### config.mk
export PLATFORM = asap7
export DESIGN_NAME = bldc_dead_time_inserter_flat
export DESIGN_NICKNAME = d
export VERILOG_FILES = /design/src/rtl/bldc_dead_time_inserter_if.sv /design/src/rtl/bldc_dead_time_inserter.sv /design/src/flat_wrapper.sv
export SDC_FILE = /design/constraint.sdc
export NUM_CORES = 1
export LEC_CHECK = 0
export ABC_CLOCK_PERIOD_IN_PS = 310
export BUFFER_PORTS_ARGS = -buffer_cell BUFx2_ASAP7_75t_R
export CORE_MARGIN = 0.5
export CORE_UTILIZATION = 64
export CORNER = BC
export CTS_CLUSTER_DIAMETER = 8
export CTS_CLUSTER_SIZE = 30
export DETAILED_ROUTE_END_ITERATION = 16
export GPL_TIMING_DRIVEN = 0
export MAX_ROUTING_LAYER = M5
export PLACE_DENSITY = 0.86
export SKIP_LAST_GASP = 1
export SLEW_MARGIN = 25
export SYNTH_ARGS = -nofsm -noshare
export SYNTH_HDL_FRONTEND = slang
export SYNTH_SLANG_ARGS = --single-unit
### constraint.sdc
# times in ps, capacitances in fF
create_clock -name clk -period 310 [get_ports clk]
set_input_delay 62 -clock clk [delete_from_list [all_inputs] [get_ports clk]]
set_output_delay 62 -clock clk [all_outputs]
set_load 5 [all_outputs]
### src/rtl/bldc_dead_time_inserter_if.sv
// Control/status bundle between the PWM source (master) and the
// dead-time inserter (slave).
interface bldc_dead_time_inserter_if #(
  parameter int dead_ticks_width = 8
);
  logic                        enable;
  logic [dead_ticks_width-1:0] dead_ticks;
  logic [5:0]                  pwm_in;
  logic                        fault_clear;
  logic [5:0]                  gate_out;
  logic [2:0]                  fault;
  logic                        busy;

  modport master (
    output enable, dead_ticks, pwm_in, fault_clear,
    input  gate_out, fault, busy
  );

  modport slave (
    input  enable, dead_ticks, pwm_in, fault_clear,
    output gate_out, fault, busy
  );
endinterface

### src/rtl/bldc_dead_time_inserter.sv
// Gate-drive conditioning: per-phase dead-time insertion on every turn-on
// and shoot-through blocking with a sticky per-phase fault flag.
// Phase p (0=C, 1=B, 2=A) uses high request pwm_in[3+p], low request pwm_in[p].
module bldc_dead_time_inserter #(
  parameter int dead_ticks_width = 8
) (
  input  logic                            clk,
  input  logic                            reset,
  bldc_dead_time_inserter_if.slave        bus
);

  typedef enum logic [2:0] {
    S_OFF,
    S_DEAD_H,
    S_DEAD_L,
    S_ON_H,
    S_ON_L
  } state_e;

  localparam logic [dead_ticks_width-1:0] CNT_ONE = 1;

  state_e                      state_q [3];
  state_e                      state_d [3];
  logic [dead_ticks_width-1:0] cnt_q   [3];
  logic [dead_ticks_width-1:0] cnt_d   [3];
  logic [5:0]                  gate_q, gate_d;
  logic [2:0]                  fault_q, fault_d, fault_set;
  logic                        busy_q, busy_d;

  logic [2:0] h_only, l_only, both_req;
  logic       dead_zero;

  assign h_only    =  bus.pwm_in[5:3] & ~bus.pwm_in[2:0];
  assign l_only    = ~bus.pwm_in[5:3] &  bus.pwm_in[2:0];
  assign both_req  =  bus.pwm_in[5:3] &  bus.pwm_in[2:0];
  assign dead_zero = (bus.dead_ticks == '0);

  // Next-state decode for the three phase FSMs; gates and busy decoded from next state
  always_comb begin
    gate_d    = '0;
    busy_d    = 1'b0;
    fault_set = '0;
    for (int p = 0; p < 3; p++) begin
      state_d[p] = state_q[p];
      cnt_d[p]   = cnt_q[p];
      if (!bus.enable) begin
        state_d[p] = S_OFF;
        cnt_d[p]   = '0;
      end else if (fault_q[p] && !bus.fault_clear) begin
        // latched fault parks the phase; a clear pulse releases it on the same edge
        state_d[p] = S_OFF;
        cnt_d[p]   = '0;
      end else if (state_q[p] == S_DEAD_H && h_only[p]) begin
        if (cnt_q[p] > CNT_ONE) begin
          cnt_d[p] = cnt_q[p] - CNT_ONE;
        end else begin
          state_d[p] = S_ON_H;
          cnt_d[p]   = '0;
        end
      end else if (state_q[p] == S_DEAD_L && l_only[p]) begin
        if (cnt_q[p] > CNT_ONE) begin
          cnt_d[p] = cnt_q[p] - CNT_ONE;
        end else begin
          state_d[p] = S_ON_L;
          cnt_d[p]   = '0;
        end
      end else if ((state_q[p] == S_ON_H && h_only[p]) ||
                   (state_q[p] == S_ON_L && l_only[p])) begin
        state_d[p] = state_q[p];
      end else if (h_only[p]) begin
        // fresh entry (also a side swap mid-dead): reload the full dead time
        state_d[p] = dead_zero ? S_ON_H : S_DEAD_H;
        cnt_d[p]   = dead_zero ? '0 : bus.dead_ticks;
      end else if (l_only[p]) begin
        state_d[p] = dead_zero ? S_ON_L : S_DEAD_L;
        cnt_d[p]   = dead_zero ? '0 : bus.dead_ticks;
      end else begin
        state_d[p]   = S_OFF;
        cnt_d[p]     = '0;
        fault_set[p] = both_req[p];
      end

      gate_d[3+p] = (state_d[p] == S_ON_H);
      gate_d[p]   = (state_d[p] == S_ON_L);
      busy_d      = busy_d | (state_d[p] == S_DEAD_H) | (state_d[p] == S_DEAD_L);
    end
    // a new shoot-through in the same cycle as a clear keeps the flag set
    fault_d = (fault_q & ~{3{bus.fault_clear}}) | fault_set;
  end

  // State, counters and registered outputs; reset drops every gate immediately
  always_ff @(posedge clk or posedge reset) begin
    if (reset) begin
      state_q <= '{default: S_OFF};
      cnt_q   <= '{default: '0};
      gate_q  <= '0;
      fault_q <= '0;
      busy_q  <= 1'b0;
    end else begin
      state_q <= state_d;
      cnt_q   <= cnt_d;
      gate_q  <= gate_d;
      fault_q <= fault_d;
      busy_q  <= busy_d;
    end
  end

  assign bus.gate_out = gate_q;
  assign bus.fault    = fault_q;
  assign bus.busy     = busy_q;

endmodule

### src/flat_wrapper.sv
// flat-port wrapper written by rule: the top's interface ports become plain ports
module bldc_dead_time_inserter_flat 
#(
  parameter int dead_ticks_width = 8
)
  (clk, reset, bus_enable, bus_dead_ticks, bus_pwm_in, bus_fault_clear, bus_gate_out, bus_fault, bus_busy);
  bldc_dead_time_inserter_if #(.dead_ticks_width(dead_ticks_width)) bus_i ();
  input  logic clk;
  input  logic reset;
  input wire logic [$bits(bus_i.enable)-1:0] bus_enable;
  input wire logic [$bits(bus_i.dead_ticks)-1:0] bus_dead_ticks;
  input wire logic [$bits(bus_i.pwm_in)-1:0] bus_pwm_in;
  input wire logic [$bits(bus_i.fault_clear)-1:0] bus_fault_clear;
  output wire logic [$bits(bus_i.gate_out)-1:0] bus_gate_out;
  output wire logic [$bits(bus_i.fault)-1:0] bus_fault;
  output wire logic [$bits(bus_i.busy)-1:0] bus_busy;
  assign bus_i.enable = bus_enable;
  assign bus_i.dead_ticks = bus_dead_ticks;
  assign bus_i.pwm_in = bus_pwm_in;
  assign bus_i.fault_clear = bus_fault_clear;
  assign bus_gate_out = bus_i.gate_out;
  assign bus_fault = bus_i.fault;
  assign bus_busy = bus_i.busy;
  bldc_dead_time_inserter #(.dead_ticks_width(dead_ticks_width)) u_core (.clk(clk), .reset(reset), .bus(bus_i));
endmodule
==> results of run 1 <==
[worst paths after layout]
| kind | endpoint | slack, ps |
|---|---|---|
| max in group asynchronous | u_core.state_q[6]$_DFF_PP0_ | 217 |
| hold reg to reg | u_core.cnt_q[23]$_DFFE_PP0P_ | 45 |
| setup / recovery | u_core.cnt_q[8]$_DFFE_PP0P_ | 86 |
| hold / removal | u_core.state_q[0]$_DFF_PP0_ | 32 |
| min in group asynchronous | u_core.cnt_q[10]$_DFFE_PP0P_ | 34 |
| setup reg to reg | u_core.cnt_q[8]$_DFFE_PP0P_ | 86 |
[sequential cells by signal, indices dropped and copies added, names as in the netlist]
| name | cells |
|---|---|
| u_core.bus.gate_out | 6 |
| u_core.state_q | 6 |
| u_core.cnt_q | 24 |
| u_core.bus.busy | 1 |
| u_core.bus.fault | 3 |
[cell families after synthesis]
| family | count (synthesis) | synth area share |
|---|---|---|
| XOR/XNOR | 16 | 0.0623 |
| AND/OR/NAND/NOR | 80 | 0.192 |
| other | 1 | 0.00106 |
| buffers and inverters | 53 | 0.0729 |
| flip-flops | 40 | 0.366 |
| AO/OA/AOI/OAI | 102 | 0.306 |
[per-stage QoR]
stage / instances / power (uW) / hold slack (ps) / instance area, sq um
6_report: 425 / 396 / 32.0 / 47.6
5_1_grt: 425 / 407 / 30.6 / 47.6
4_1_cts: 425 / 397 / 30.9 / 47.6
3_5_place_dp: 417 / 303 / 44.5 / 47.0
3_3_place_gp: 415 / 300 / 43.9 / 46.7
2_1_floorplan: 331 / 278 / 41.8 / 43.1
[power groups by stage]
| stage | logic [uW] | registers (uW) | clock network [uW] |
|---|---|---|---|
| after floorplan | 128 | 150 | 0 |
| after global placement | 149 | 151 | 0 |
| after detailed placement | 153 | 151 | 0 |
| after CTS | 153 | 147 | 96.8 |
| after global routing | 159 | 148 | 100 |
| final | 154 | 147 | 95.3 |
[metal layers]
layer,routed length (um),share of wire,vias to the layer above
M4,92,0.11,29
M6,0,0,0
M1,-,-,1200
M5,16,0.020,0
M2,272,0.34,1757
M3,430,0.53,252
M7,0,0,-
[final cells by class]
type	count	area (sq um)
Clock inverter	3	0.219
Buffer	13	1.17
Multi-Input combinational cell	198	23.2
Clock buffer	5	0.365
Sequential cell	40	15.2
Inverter	40	1.85
Timing Repair Buffer	28	2.25
Fill cell	341	15.0
Tie cell	40	1.75
Tap cell	58	1.69
[worst max-delay path, stage by stage (launching register included)]
cell and delay, ps:
DFFASRHQNx1_ASAP7_75t_R 61, AND5x1_ASAP7_75t_R 32, NAND3x1_ASAP7_75t_R 33, OA21x2_ASAP7_75t_R 21, BUFx2_ASAP7_75t_R 23, AO221x1_ASAP7_75t_R 23, OA211x2_ASAP7_75t_R 19
[synth_stat cells, types with 2 or more instances]
cell type | instances | area, sq um
AND4x1_ASAP7_75t_R | 8 | 0.816
INVx2_ASAP7_75t_R | 4 | 0.233
OAI21x1_ASAP7_75t_R | 5 | 0.583
XOR2x2_ASAP7_75t_R | 3 | 0.481
AO221x1_ASAP7_75t_R | 8 | 1.17
OR3x1_ASAP7_75t_R | 3 | 0.262
NOR2x1_ASAP7_75t_R | 4 | 0.350
INVx1_ASAP7_75t_R | 35 | 1.53
NAND3x1_ASAP7_75t_R | 2 | 0.321
OA21x2_ASAP7_75t_R | 9 | 0.919
NAND2x1_ASAP7_75t_R | 13 | 1.14
OA211x2_ASAP7_75t_R | 13 | 1.52
OR2x2_ASAP7_75t_R | 3 | 0.262
AO211x2_ASAP7_75t_R | 2 | 0.467
OR5x1_ASAP7_75t_R | 3 | 0.350
BUFx6f_ASAP7_75t_R | 2 | 0.292
OR4x1_ASAP7_75t_R | 5 | 0.510
BUFx3_ASAP7_75t_R | 2 | 0.175
AND3x1_ASAP7_75t_R | 13 | 1.14
AO32x1_ASAP7_75t_R | 18 | 2.10
AOI21x1_ASAP7_75t_R | 8 | 0.933
OAI22x1_ASAP7_75t_R | 11 | 1.60
AO21x1_ASAP7_75t_R | 13 | 1.14
DFFASRHQNx1_ASAP7_75t_R | 40 | 15.2
AOI22x1_ASAP7_75t_R | 13 | 1.90
AND5x1_ASAP7_75t_R | 7 | 0.816
BUFx2_ASAP7_75t_R | 8 | 0.583
XNOR2x2_ASAP7_75t_R | 12 | 1.92
AND2x2_ASAP7_75t_R | 16 | 1.40
==> results.md, run 1 <==
Timing:
- Counting I/O delays and the setup requirement, the final critical path takes 224 ps.
- Setup slack closes at 86.1 ps.
- The maximum clock frequency is ~4500 MHz.
- The share of the clock period used by the worst path is 0.722.
- The worst pin sits at a relative slew slack of 0.733.
- Setup violations remaining at the end of the flow were counted as 0.
- The sum of negative setup slack is 0 ps.
- The final hold violation count is 0.
- At the pin with the least slew margin, the transition time is ~86 ps.
- Setup repair after global routing left no endpoint under its margin.
- For the final database, setup skew stands at between 4 and 5 ps.
- The number of max-slew violations in the final report is 0.

Power and ir drop:
- The worst-case IR drop observed on VDD is 0.00230 V.
- The internal portion of the total power is ~230 uW.
- Of the total power, the share spent switching nets is 0.409.
- The fraction of power consumed by the clock network is 0.240.
- Of the total power, registers draw 0.372.
- Of the total power, combinational logic draws 0.388.
- The analysis attributes to cell leakage a power of around 0.024 uW.
- The switching power is between 150 and 200 uW.
- Power spread over the standard cell area amounts to 8330 nW/um^2.

Setup path:
- STA classifies the critical path endpoint as a register.
- The kind of start point of the critical path is a register.
- The worst setup path is of the reg -> reg kind.
- The startpoint of the lowest-slack register-to-register path is u_core.cnt_q[11]$_DFFE_PP0P_.
- Data arrives at the worst endpoint at 256 ps.
- Tracing the worst setup path back leads to its startpoint at u_core.cnt_q[11]$_DFFE_PP0P_.
- The number of cells on the worst reg-to-reg path is 6.
- The maximum fanout along the worst path is 8.
- The required time at the endpoint of the critical path is approximately 340 ps.

GRT:
- The number of global-route vias before repair is 2,908.
- The M3 track demand over resource in global routing is 0.279.
- The M2 usage is 0.308.
- The global-route usage over all layers is 0.169.
- After global routing, the most crowded layer is M2.
- Entering global routing, the biggest net connects 16 pins.
- The global routing usage on M4 is 0.0219.
- The first global-routing pass estimated 1.32 mm of wire.
- Global routing finished with a remaining overflow of 0.

Logic synthesis:
- The synthesized netlist contains 38 unique library cells.
- The most used flip-flop cell after synthesis is DFFASRHQNx1_ASAP7_75t_R.
- The post-synthesis area per instance is 0.142 sq um.
- For this run, the register share of the synthesized area comes to 0.366.
- After synthesis, the share of flip-flops with an asynchronous set or reset is 1.00.
- The cell count after synthesis came out at slightly below 300.
- The synthesized area is roughly 41 sq um.
- Counting flops and latches in the post-synthesis netlist gives 40.
- For this run, the number of Yosys warnings is 1.

Clocking:
- The clock network latency to the later pin of the worst-skew pair is 41 ps.
- The buffer type at the clock tree root is BUFx2_ASAP7_75t_R.
- The TritonCTS sink count is 40.
- CTS built an H-tree with a depth of 2.
- The quantity of hold-fixing buffers added after cts is 0.
- The clock-pin transition on the worst setup and hold timing paths is about 30 ps.
- The longest clock path from root to sink contains 2 buffers.
- The post-CTS resize count is 0.
- TritonCTS built the clock tree.
- Buffers inserted during clock tree synthesis total 5.
- In this run the post-CTS setup repair buffer count came out at 0.

Routing:
- The DRC violations left is 0.
- The routed design has approximately 810 um of wire.
- Using the TritonRoute via totals, the vias-per-cell ratio works out to around 7.6.
- The initial detailed-routing violation count is 75.
- Once detail routing completed, the nets flagged for antenna violations numbered 0.
- Dividing the detail-routed wire length by the instance count gives between 1.5 and 2 um.
- Before antenna repair, the detailed router went through 4 iterations.
- Detailed routing inserted a total of 3,238 vias.

Final layout:
- The area growth from synthesis to layout is 15.0%.
- For this run, the post-layout net count is approximately 380.
- Of the cells placed in the final design, the portion with a size suffix greater than 1 is 0.313.
- For this run, the share of the core covered by cells in the final layout is 0.761.
- The antenna diode count is 0.
- In the layout the commonest cells are DFFASRHQNx1_ASAP7_75t_R, TIEHIx1_ASAP7_75t_R, BUFx2_ASAP7_75t_R.

Placement:
- After legalization and detailed placement, the total HPWL measured between 600 and 700 um.
- Routability-driven placement finished with a final weighted congestion of approximately 0.6.
- The count of input and output buffers is 26.
- Before CTS, the worst setup slack after placement is ~63 ps.

Die:
- The top-level port count is 28.
- The die covers between 80 and 90 sq um.
- The initialized floorplan defines 29 standard-cell rows.
- The die is 9.04 um tall.
- From left edge to right edge, the die measures around 9 um.
- The initial utilization of the core area, before any placement, comes to 0.661.
- The area of the placeable core is approximately 63 sq um.

Hold path:
- The type of the most critical hold path is in -> reg.
- The beginning of the worst hold path is bus_pwm_in[5].
- Counting instances, the worst hold path has a depth of 2.

Outcome:
- The run finished with clean final reports.

Flow run:
- The count of maximum capacitance violations is 0.
Note: power is estimated with default switching activity, not from simulation.
==> run 2, diff against run 1 <==
--- a/config.mk
+++ b/config.mk
@@ -5,17 +5,17 @@
 export SDC_FILE = /design/constraint.sdc
 export NUM_CORES = 1
 export LEC_CHECK = 0
-export ABC_CLOCK_PERIOD_IN_PS = 310
+export ABC_CLOCK_PERIOD_IN_PS = 225
 export BUFFER_PORTS_ARGS = -buffer_cell BUFx2_ASAP7_75t_R
 export CORE_MARGIN = 0.5
-export CORE_UTILIZATION = 64
+export CORE_UTILIZATION = 60
 export CORNER = BC
 export CTS_CLUSTER_DIAMETER = 8
 export CTS_CLUSTER_SIZE = 30
 export DETAILED_ROUTE_END_ITERATION = 16
 export GPL_TIMING_DRIVEN = 0
 export MAX_ROUTING_LAYER = M5
-export PLACE_DENSITY = 0.86
+export PLACE_DENSITY = 0.82
 export SKIP_LAST_GASP = 1
 export SLEW_MARGIN = 25
 export SYNTH_ARGS = -nofsm -noshare
==> constraint.sdc (replaced) <==
# times in ps, capacitances in fF
create_clock -name clk -period 225 [get_ports clk]
set_input_delay 45 -clock clk [delete_from_list [all_inputs] [get_ports clk]]
set_output_delay 45 -clock clk [all_outputs]
set_load 5 [all_outputs]
==> run 2 against run 1 <==
Compared with the run above:
- die area grew 5.9%
- hold slack lost 18 ps
- count of clock-buffer cells in the layout is the same
- utilization fell by 4.6 points
- combinational power grew 39%
- sequential cell count unchanged
- fmax rose by 2.1%
- sequential power is 37% higher
- critical path type unchanged
==> results.md, run 2 (synthesis gave the netlist of run 1 again) <==
Outcome:
- The flow ran to the end, and the final reports show no timing, DRC or antenna violations.

Timing:
- Setup repair after global routing left no endpoint under its margin.
- The number of max-slew violations in the final report is 0.
- The post-layout minimum cycle time is around 220 ps.
- Across the routed clock network, the largest skew measured is 5.68 ps.
- The headroom to the max-slew limit is 0.751.
- Dividing the final minimum period by the clock period gives 0.975.
- The setup-violating endpoint count in the final report is 0.
- The worst hold-check slack is approximately 14 ps.
- For this run, the top clock speed supported by timing is 4560 MHz.
- At the pin with the least slew margin, the transition time is between 70 and 80 ps.
- The final hold violation count is 0.
- The final worst-path setup slack is 5.62 ps.

GRT:
- For this run, global-route usage on M4 was measured as 0.0244.
- In the global route stage, M3 resource usage came out at 0.249.
- The number of global-route vias before repair is about 2,900.
- The largest net degree at the start of global routing is 17.
- For this run, the total global-route usage over all layers was measured as 0.158.
- The first global-routing pass estimated ~1.4 mm of wire.
- The M2 usage is 0.288.
- After global routing, the most crowded layer is M2.
- Summed over all layers, the global routing overflow is 0.

Power and ir drop:
- The post-layout total power is between 500 and 600 uW.
- The worst ir drop on vdd is 0.00352 V.
- The ratio of total power to cell area is 11,500 nW/um^2.
- The static leakage is 0.0242 uW.

Setup path:
- The number of cells on the worst reg-to-reg path is 6.
- The register-to-register setup slack is approximately 5.6 ps.
- The kind of start point of the critical path is a register.
- The worst register-to-register path begins at u_core.cnt_q[12]$_DFFE_PP0P_.
- The worst setup path is captured at a register.
- The arrival time of data at the critical path endpoint is 252 ps.
- In this run the critical register-to-register path is captured at u_core.cnt_q[8]$_DFFE_PP0P_.
- The critical path in this run is classified as reg -> reg.
- Of all nets on the critical path, the largest fanout is 8.
- Data on the critical path is required at its endpoint by between 200 and 300 ps.

Die:
- The die area is 86.6 sq um.
- The area of the placeable core is ~67 sq um.
- The number of rows in the core area is 30.
- The width of the chip is roughly 9.3 um.
- The initial utilization of the core area, before any placement, comes to 0.619.
- The top-level port count is 28.
- Measured along the y axis, the die boundary spans 9.31 um.

Routing:
- The count of vias placed by the detailed router is 3,315.
- The routed wirelength normalized by instance count is slightly below 2 um.
- For this block, the initial DRC count from the detailed router was 66.
- In the routed layout, each cell is associated on average with a via count of 7.73.
- The final wirelength is between 800 and 900 um.
- The remaining antenna violation count after routing is 0.
- The pre-antenna-repair detailed-routing pass consisted of 4 iterations.
- The DRC violations left is 0.

Clocking:
- After clock tree synthesis, the clock-pin slew on the worst setup and hold paths is about 33 ps.
- The buffer type at the clock tree root is BUFx2_ASAP7_75t_R.
- The number of buffers added by the clock tree synthesis step is 5.
- The number of H-tree branching levels is 2.
- TritonCTS built the clock tree.
- The quantity of hold-fixing buffers added after cts is 0.
- The deepest clock path buffer count is 2.
- The clock network latency to the later pin of the worst-skew pair is approximately 42 ps.
- The clock net in this run drives a total of 40 sinks.

Final layout:
- The ratio of cells with drive above 1 in the final layout is 0.317.
- In the layout the commonest cells are DFFASRHQNx1_ASAP7_75t_R, TIEHIx1_ASAP7_75t_R, BUFx2_ASAP7_75t_R.
- The number of filler cells placed in the layout is 360.
- The number of flip-flops in the largest register is 24.
- Compared with the post-synthesis result, the final layout area differs by 15.6%.
- More flip-flops sit in one register than any other, and that register is u_core.cnt_q.
- The antenna diode count is 0.
- The area of the multi-input gates is 23.2 sq um.
- At the end of the flow, the number of nets in the layout was approximately 390.
- Across the whole layout, storage elements account for 15.2 sq um.
- The final core utilization is 0.715.

Flow run:
- The count of maximum capacitance violations is 0.

Hold path:
- The type of the most critical hold path is in -> async.

Placement:
- The count of input and output buffers is 26.
- Timing analysis after detailed placement gives a worst setup slack of -4.09 ps.
- The wire-length estimate of the detail-placed layout is ~630 um.
- Routability-driven placement finished with a final weighted congestion of ~0.59.
-- run 2: cell count changes in the layout (fill, tap and decap cells not counted) --
| cell | change |
|---|---|
| BUFx3_ASAP7_75t_R | +2 |
-- run 2: worst max path at each step --
| stage | to | cells past startpoint | start |
|---|---|---|---|
| 3_5_place_dp | u_core.bus.busy$_DFF_PP0_ | 7 | bus_dead_ticks[3] |
| 6_report | u_core.cnt_q[8]$_DFFE_PP0P_ | 6 | u_core.cnt_q[12]$_DFFE_PP0P_ |
| 5_1_grt | u_core.cnt_q[8]$_DFFE_PP0P_ | 6 | u_core.cnt_q[9]$_DFFE_PP0P_ |
| 4_1_cts | u_core.cnt_q[8]$_DFFE_PP0P_ | 6 | u_core.cnt_q[11]$_DFFE_PP0P_ |
| 2_1_floorplan | u_core.bus.busy$_DFF_PP0_ | 7 | bus_pwm_in[5] |
| 3_3_place_gp | u_core.bus.busy$_DFF_PP0_ | 7 | bus_dead_ticks[4] |
-- run 2: area by class of cell --
| type | count | share of cell area |
|---|---|---|
| Timing Repair Buffer | 30 | 0.0506 |
| Buffer | 13 | 0.0244 |
| Clock inverter | 3 | 0.00457 |
| Inverter | 40 | 0.0387 |
| Clock buffer | 5 | 0.00762 |
| Sequential cell | 40 | 0.317 |
| Tap cell | 60 | 0.0366 |
| Tie cell | 40 | 0.0366 |
| Multi-Input combinational cell | 198 | 0.484 |
-- run 2: report_power, final --
| group | switching [uW] | internal [uW] | total, uW |
|---|---|---|---|
| clock | 95.5 | 37.8 | 133 |
| combinational | 113 | 101 | 214 |
| sequential | 17.1 | 185 | 202 |
| total | 225 | 324 | 549 |
-- run 2: metal layers --
metal	vias up	wire, um
M5	0	23
M1	1205	-
M6	0	0
M2	1842	276
M7	-	0
M4	26	90
M3	242	436
-- run 2: critical path, cell delays in order, from the launching register on --
cell                     delay [ps]
DFFASRHQNx1_ASAP7_75t_R          57
AND5x1_ASAP7_75t_R               31
NAND3x1_ASAP7_75t_R              33
OA21x2_ASAP7_75t_R               22
BUFx2_ASAP7_75t_R                23
AO221x1_ASAP7_75t_R              23
OA211x2_ASAP7_75t_R              19
-- run 2: metrics by stage --
| stage | instances | area [sq um] | TNS, ps |
|---|---|---|---|
| 2_1_floorplan | 331 | 43.1 | 0 |
| 3_3_place_gp | 417 | 46.7 | -12.3 |
| 3_5_place_dp | 419 | 47.1 | -16.2 |
| 4_1_cts | 427 | 47.7 | 0 |
| 5_1_grt | 429 | 47.9 | 0 |
| 6_report | 429 | 47.9 | 0 |
-- run 2: timing repair --
action | 4_1_cts | 5_1_grt
endpoints found under the hold margin | 0 | 0
gates resized for setup | 0 | 0
setup buffers | 0 | 2
setup endpoints to repair | 0 | 2
==> run 3, diff against run 2 <==
--- a/config.mk
+++ b/config.mk
@@ -7,15 +7,17 @@
 export LEC_CHECK = 0
 export ABC_CLOCK_PERIOD_IN_PS = 225
 export BUFFER_PORTS_ARGS = -buffer_cell BUFx2_ASAP7_75t_R
+export CELL_PAD_IN_SITES_DETAIL_PLACEMENT = 1
+export CELL_PAD_IN_SITES_GLOBAL_PLACEMENT = 2
 export CORE_MARGIN = 0.5
-export CORE_UTILIZATION = 60
+export CORE_UTILIZATION = 41
 export CORNER = BC
 export CTS_CLUSTER_DIAMETER = 8
 export CTS_CLUSTER_SIZE = 30
 export DETAILED_ROUTE_END_ITERATION = 16
 export GPL_TIMING_DRIVEN = 0
 export MAX_ROUTING_LAYER = M5
-export PLACE_DENSITY = 0.82
+export PLACE_DENSITY_LB_ADDON = 0.1
 export SKIP_LAST_GASP = 1
 export SLEW_MARGIN = 25
 export SYNTH_ARGS = -nofsm -noshare
==> run 3 against run 2 <==
Compared with the run above:
- register-to-register slack is essentially flat
- critical path type unchanged
- sequential share of layout area shrank 0.25 points
- sequential power is essentially flat
- wire length grew 13%
- critical endpoint is now u_core.cnt_q[5]$_DFFE_PP0P_
- highest routed layer unchanged
- power grew 4.2%
- largest cell class unchanged
==> results.md, run 3 (synthesis gave the netlist of run 1 again) <==
Final layout:
- The register containing the most flip-flops in the final layout is u_core.cnt_q.
- The number of flip-flops in the largest register is 24.
- Registers take between 15 and 20 sq um.
- Of the cells placed in the final design, the portion with a size suffix greater than 1 is 0.319.
- The final core utilization is 0.483.
- The growth of design area from synthesis to finish is 16.5%.
- The final layout contains 385 nets.
- The library cells used most frequently in the layout, excluding fill and tap cells, are BUFx2_ASAP7_75t_R, DFFASRHQNx1_ASAP7_75t_R, TIEHIx1_ASAP7_75t_R.
- The number of antenna diodes in the final layout is 0.
- After filler insertion, the fill cell instance count of the layout stands at roughly 670.
- Summing all multi-input logic gate instances after layout gives approximately 23 sq um.

Clocking:
- After clock tree synthesis, the clock-pin slew on the worst setup and hold paths is 29 ps.
- CTS built an H-tree with a depth of 2.
- The number of clock buffers added by TritonCTS is 5.
- The TritonCTS sink count is 40.
- Counting along the longest clock path gives a buffer depth of 2.
- The quantity of hold-fixing buffers added after cts is 0.
- The later pin in the worst-skew pair is clocked with a latency of a little over 40 ps.
- The buffer type at the clock tree root is BUFx2_ASAP7_75t_R.
- The TritonCTS clock tree is done.

Setup path:
- The type of destination of the critical path is a register.
- The register-to-register setup slack is 7 ps.
- For the worst setup path, the data arrival time is 245 ps.
- Counting cells, the worst reg-to-reg path comes to 7.
- Tracing the worst setup path back leads to its startpoint at u_core.state_q[1]$_DFF_PP0_.
- The worst setup path is of the reg -> reg kind.
- STA classifies the critical path startpoint as a register.
- The capture point of the worst reg-to-reg path is u_core.cnt_q[5]$_DFFE_PP0P_.
- In this run the critical register-to-register path is launched from u_core.state_q[1]$_DFF_PP0_.
- For the worst setup path, the data required time is about 250 ps.
- The maximum fanout along the worst path is 8.
- The destination of the critical timing path is u_core.cnt_q[5]$_DFFE_PP0P_.

Die:
- The area of the placeable core is between 90 and 100 sq um.
- Measured along the y axis, the die boundary spans approximately 11 um.
- The starting utilization of the core area is 0.415.
- The width of the chip is around 11 um.
- The number of rows in the core area is 37.
- The top-level port count is 28.
- The die area is about 120 sq um.

Routing:
- After detailed routing, the number of vias per cell comes to between 7 and 8.
- The detailed router finished its first iteration with 101 violations.
- In this run the remaining antenna-violating nets after routing total 0.
- The DRC violations left is 0.
- The routed wirelength normalized by instance count is approximately 2.1 um.
- The count of vias placed by the detailed router is about 3,200.
- The first detailed-routing pass ran for 5 iterations.
- The final wirelength is approximately 930 um.

GRT:
- The number of global-route vias before repair is between 3,000 and 4,000.
- The overall overflow remaining after global route is 0.
- The wire length of the first global-routing pass is around 1.5 mm.
- The largest net degree at the start of global routing is approximately 40.
- For this run, the total global-route usage over all layers was measured as 0.127.

Timing:
- The final worst-path setup slack is between 7 and 8 ps.
- Dividing the final minimum period by the clock period gives 0.968.
- The number of max-slew violations in the final report came to 0.
- The post-layout minimum cycle time is between 200 and 250 ps.
- The maximum clock frequency is roughly 4600 MHz.
- Setup violations remaining at the end of the flow were counted as 0.
- The final hold violation count is 0.
- The headroom to the max-slew limit is 0.585.
- The actual slew at the worst max-slew pin is ~130 ps.
- Setup repair after global routing left no endpoint under its margin.
- For the final database, setup skew stands at between 4 and 5 ps.

Power and ir drop:
- The switching power is around 220 uW.
- The share of total power dissipated in combinational logic is 0.374.
- The ratio of total power to cell area is ~12,000 nW/um^2.
- The proportion of total power due to net switching is 0.386.
- IR analysis of the VDD net gives a maximum drop of about 0.003 V.
- The sequential group share of total power is 0.355.
- The static leakage is 0.0242 uW.
- The internal power component is ~350 uW.
- The fraction of power consumed by the clock network is 0.272.

Hold path:
- The type of the most critical hold path is in -> reg.
- In this run the most critical hold path is launched from bus_pwm_in[5].

Placement:
- The final HPWL from detailed placement is 700 um.
- During placement, the flow inserted port buffers numbering 26.
- The final estimated routing congestion in global placement is about 0.57.
- Timing analysis after detailed placement gives a worst setup slack of -8.21 ps.

Outcome:
- The run finished with clean final reports.

Flow run:
- Across the run, the number of max-cap violations was 0.
-- run 3: timing repair --
item                       in CTS  in global routing
setup endpoints to repair       1                  1
setup buffers                   1                  2
resized for setup               0                  1
gates cloned                    0                  0
-- run 3: worst max-delay path: stages (launching register included) --
cell and delay (ps):
DFFASRHQNx1_ASAP7_75t_R 55, INVx1_ASAP7_75t_R 13, AND5x1_ASAP7_75t_R 42, OA21x2_ASAP7_75t_R 24, BUFx6f_ASAP7_75t_R 15, AND3x1_ASAP7_75t_R 21
AO21x1_ASAP7_75t_R 15, AO32x1_ASAP7_75t_R 18
-- run 3: stage by stage --
stage	hold WS, ps	total power [uW]	cells	cell area (sq um)	TNS, ps
6_report	15.0	572	441	48.2	0
3_5_place_dp	44.0	418	431	47.2	-22.7
3_3_place_gp	44.2	417	431	47.2	-24.2
5_1_grt	12.8	591	441	48.2	0
2_1_floorplan	41.8	383	331	43.1	0
4_1_cts	13.9	571	439	47.9	0
-- run 3: routing by layer --
layer / vias up / global-route usage / wire (um)
M7: - / - / 0
M6: 0 / - / 0
M5: 0 / 0.0218 / 16
M4: 22 / 0.0168 / 60
M3: 156 / 0.196 / 478
M2: 1854 / 0.241 / 377
M1: 1200 / - / -
-- run 3: how the worst min path moves through the flow --
stage               slack (ps)                          end  cells after the start
floorplan                   42  u_core.cnt_q[7]$_DFFE_PP0P_                      1
detailed placement          44  u_core.cnt_q[7]$_DFFE_PP0P_                      1
global placement            44  u_core.cnt_q[7]$_DFFE_PP0P_                      1
global route                13  u_core.state_q[0]$_DFF_PP0_                      2
finish                      15  u_core.state_q[0]$_DFF_PP0_                      2
CTS                         14  u_core.state_q[0]$_DFF_PP0_                      2
-- run 3: power groups by stage --
stage / combinational (uW) / sequential (uW) / clock [uW]
after detailed placement: 209 / 209 / 0
after CTS: 211 / 203 / 157
after global placement: 209 / 209 / 0
after global routing: 224 / 204 / 163
final: 214 / 203 / 155
after floorplan: 177 / 206 / 0
-- run 3: final cells by class --
| class | count | share of cell area |
|---|---|---|
| tie | 40 | 0.0363 |
| inverter | 40 | 0.0387 |
| clock buffer | 7 | 0.0139 |
| tap | 74 | 0.0447 |
| timing repair buffer | 29 | 0.0447 |
| sequential | 40 | 0.314 |
| buffer | 13 | 0.0242 |
| multi-input combinational | 198 | 0.483 |
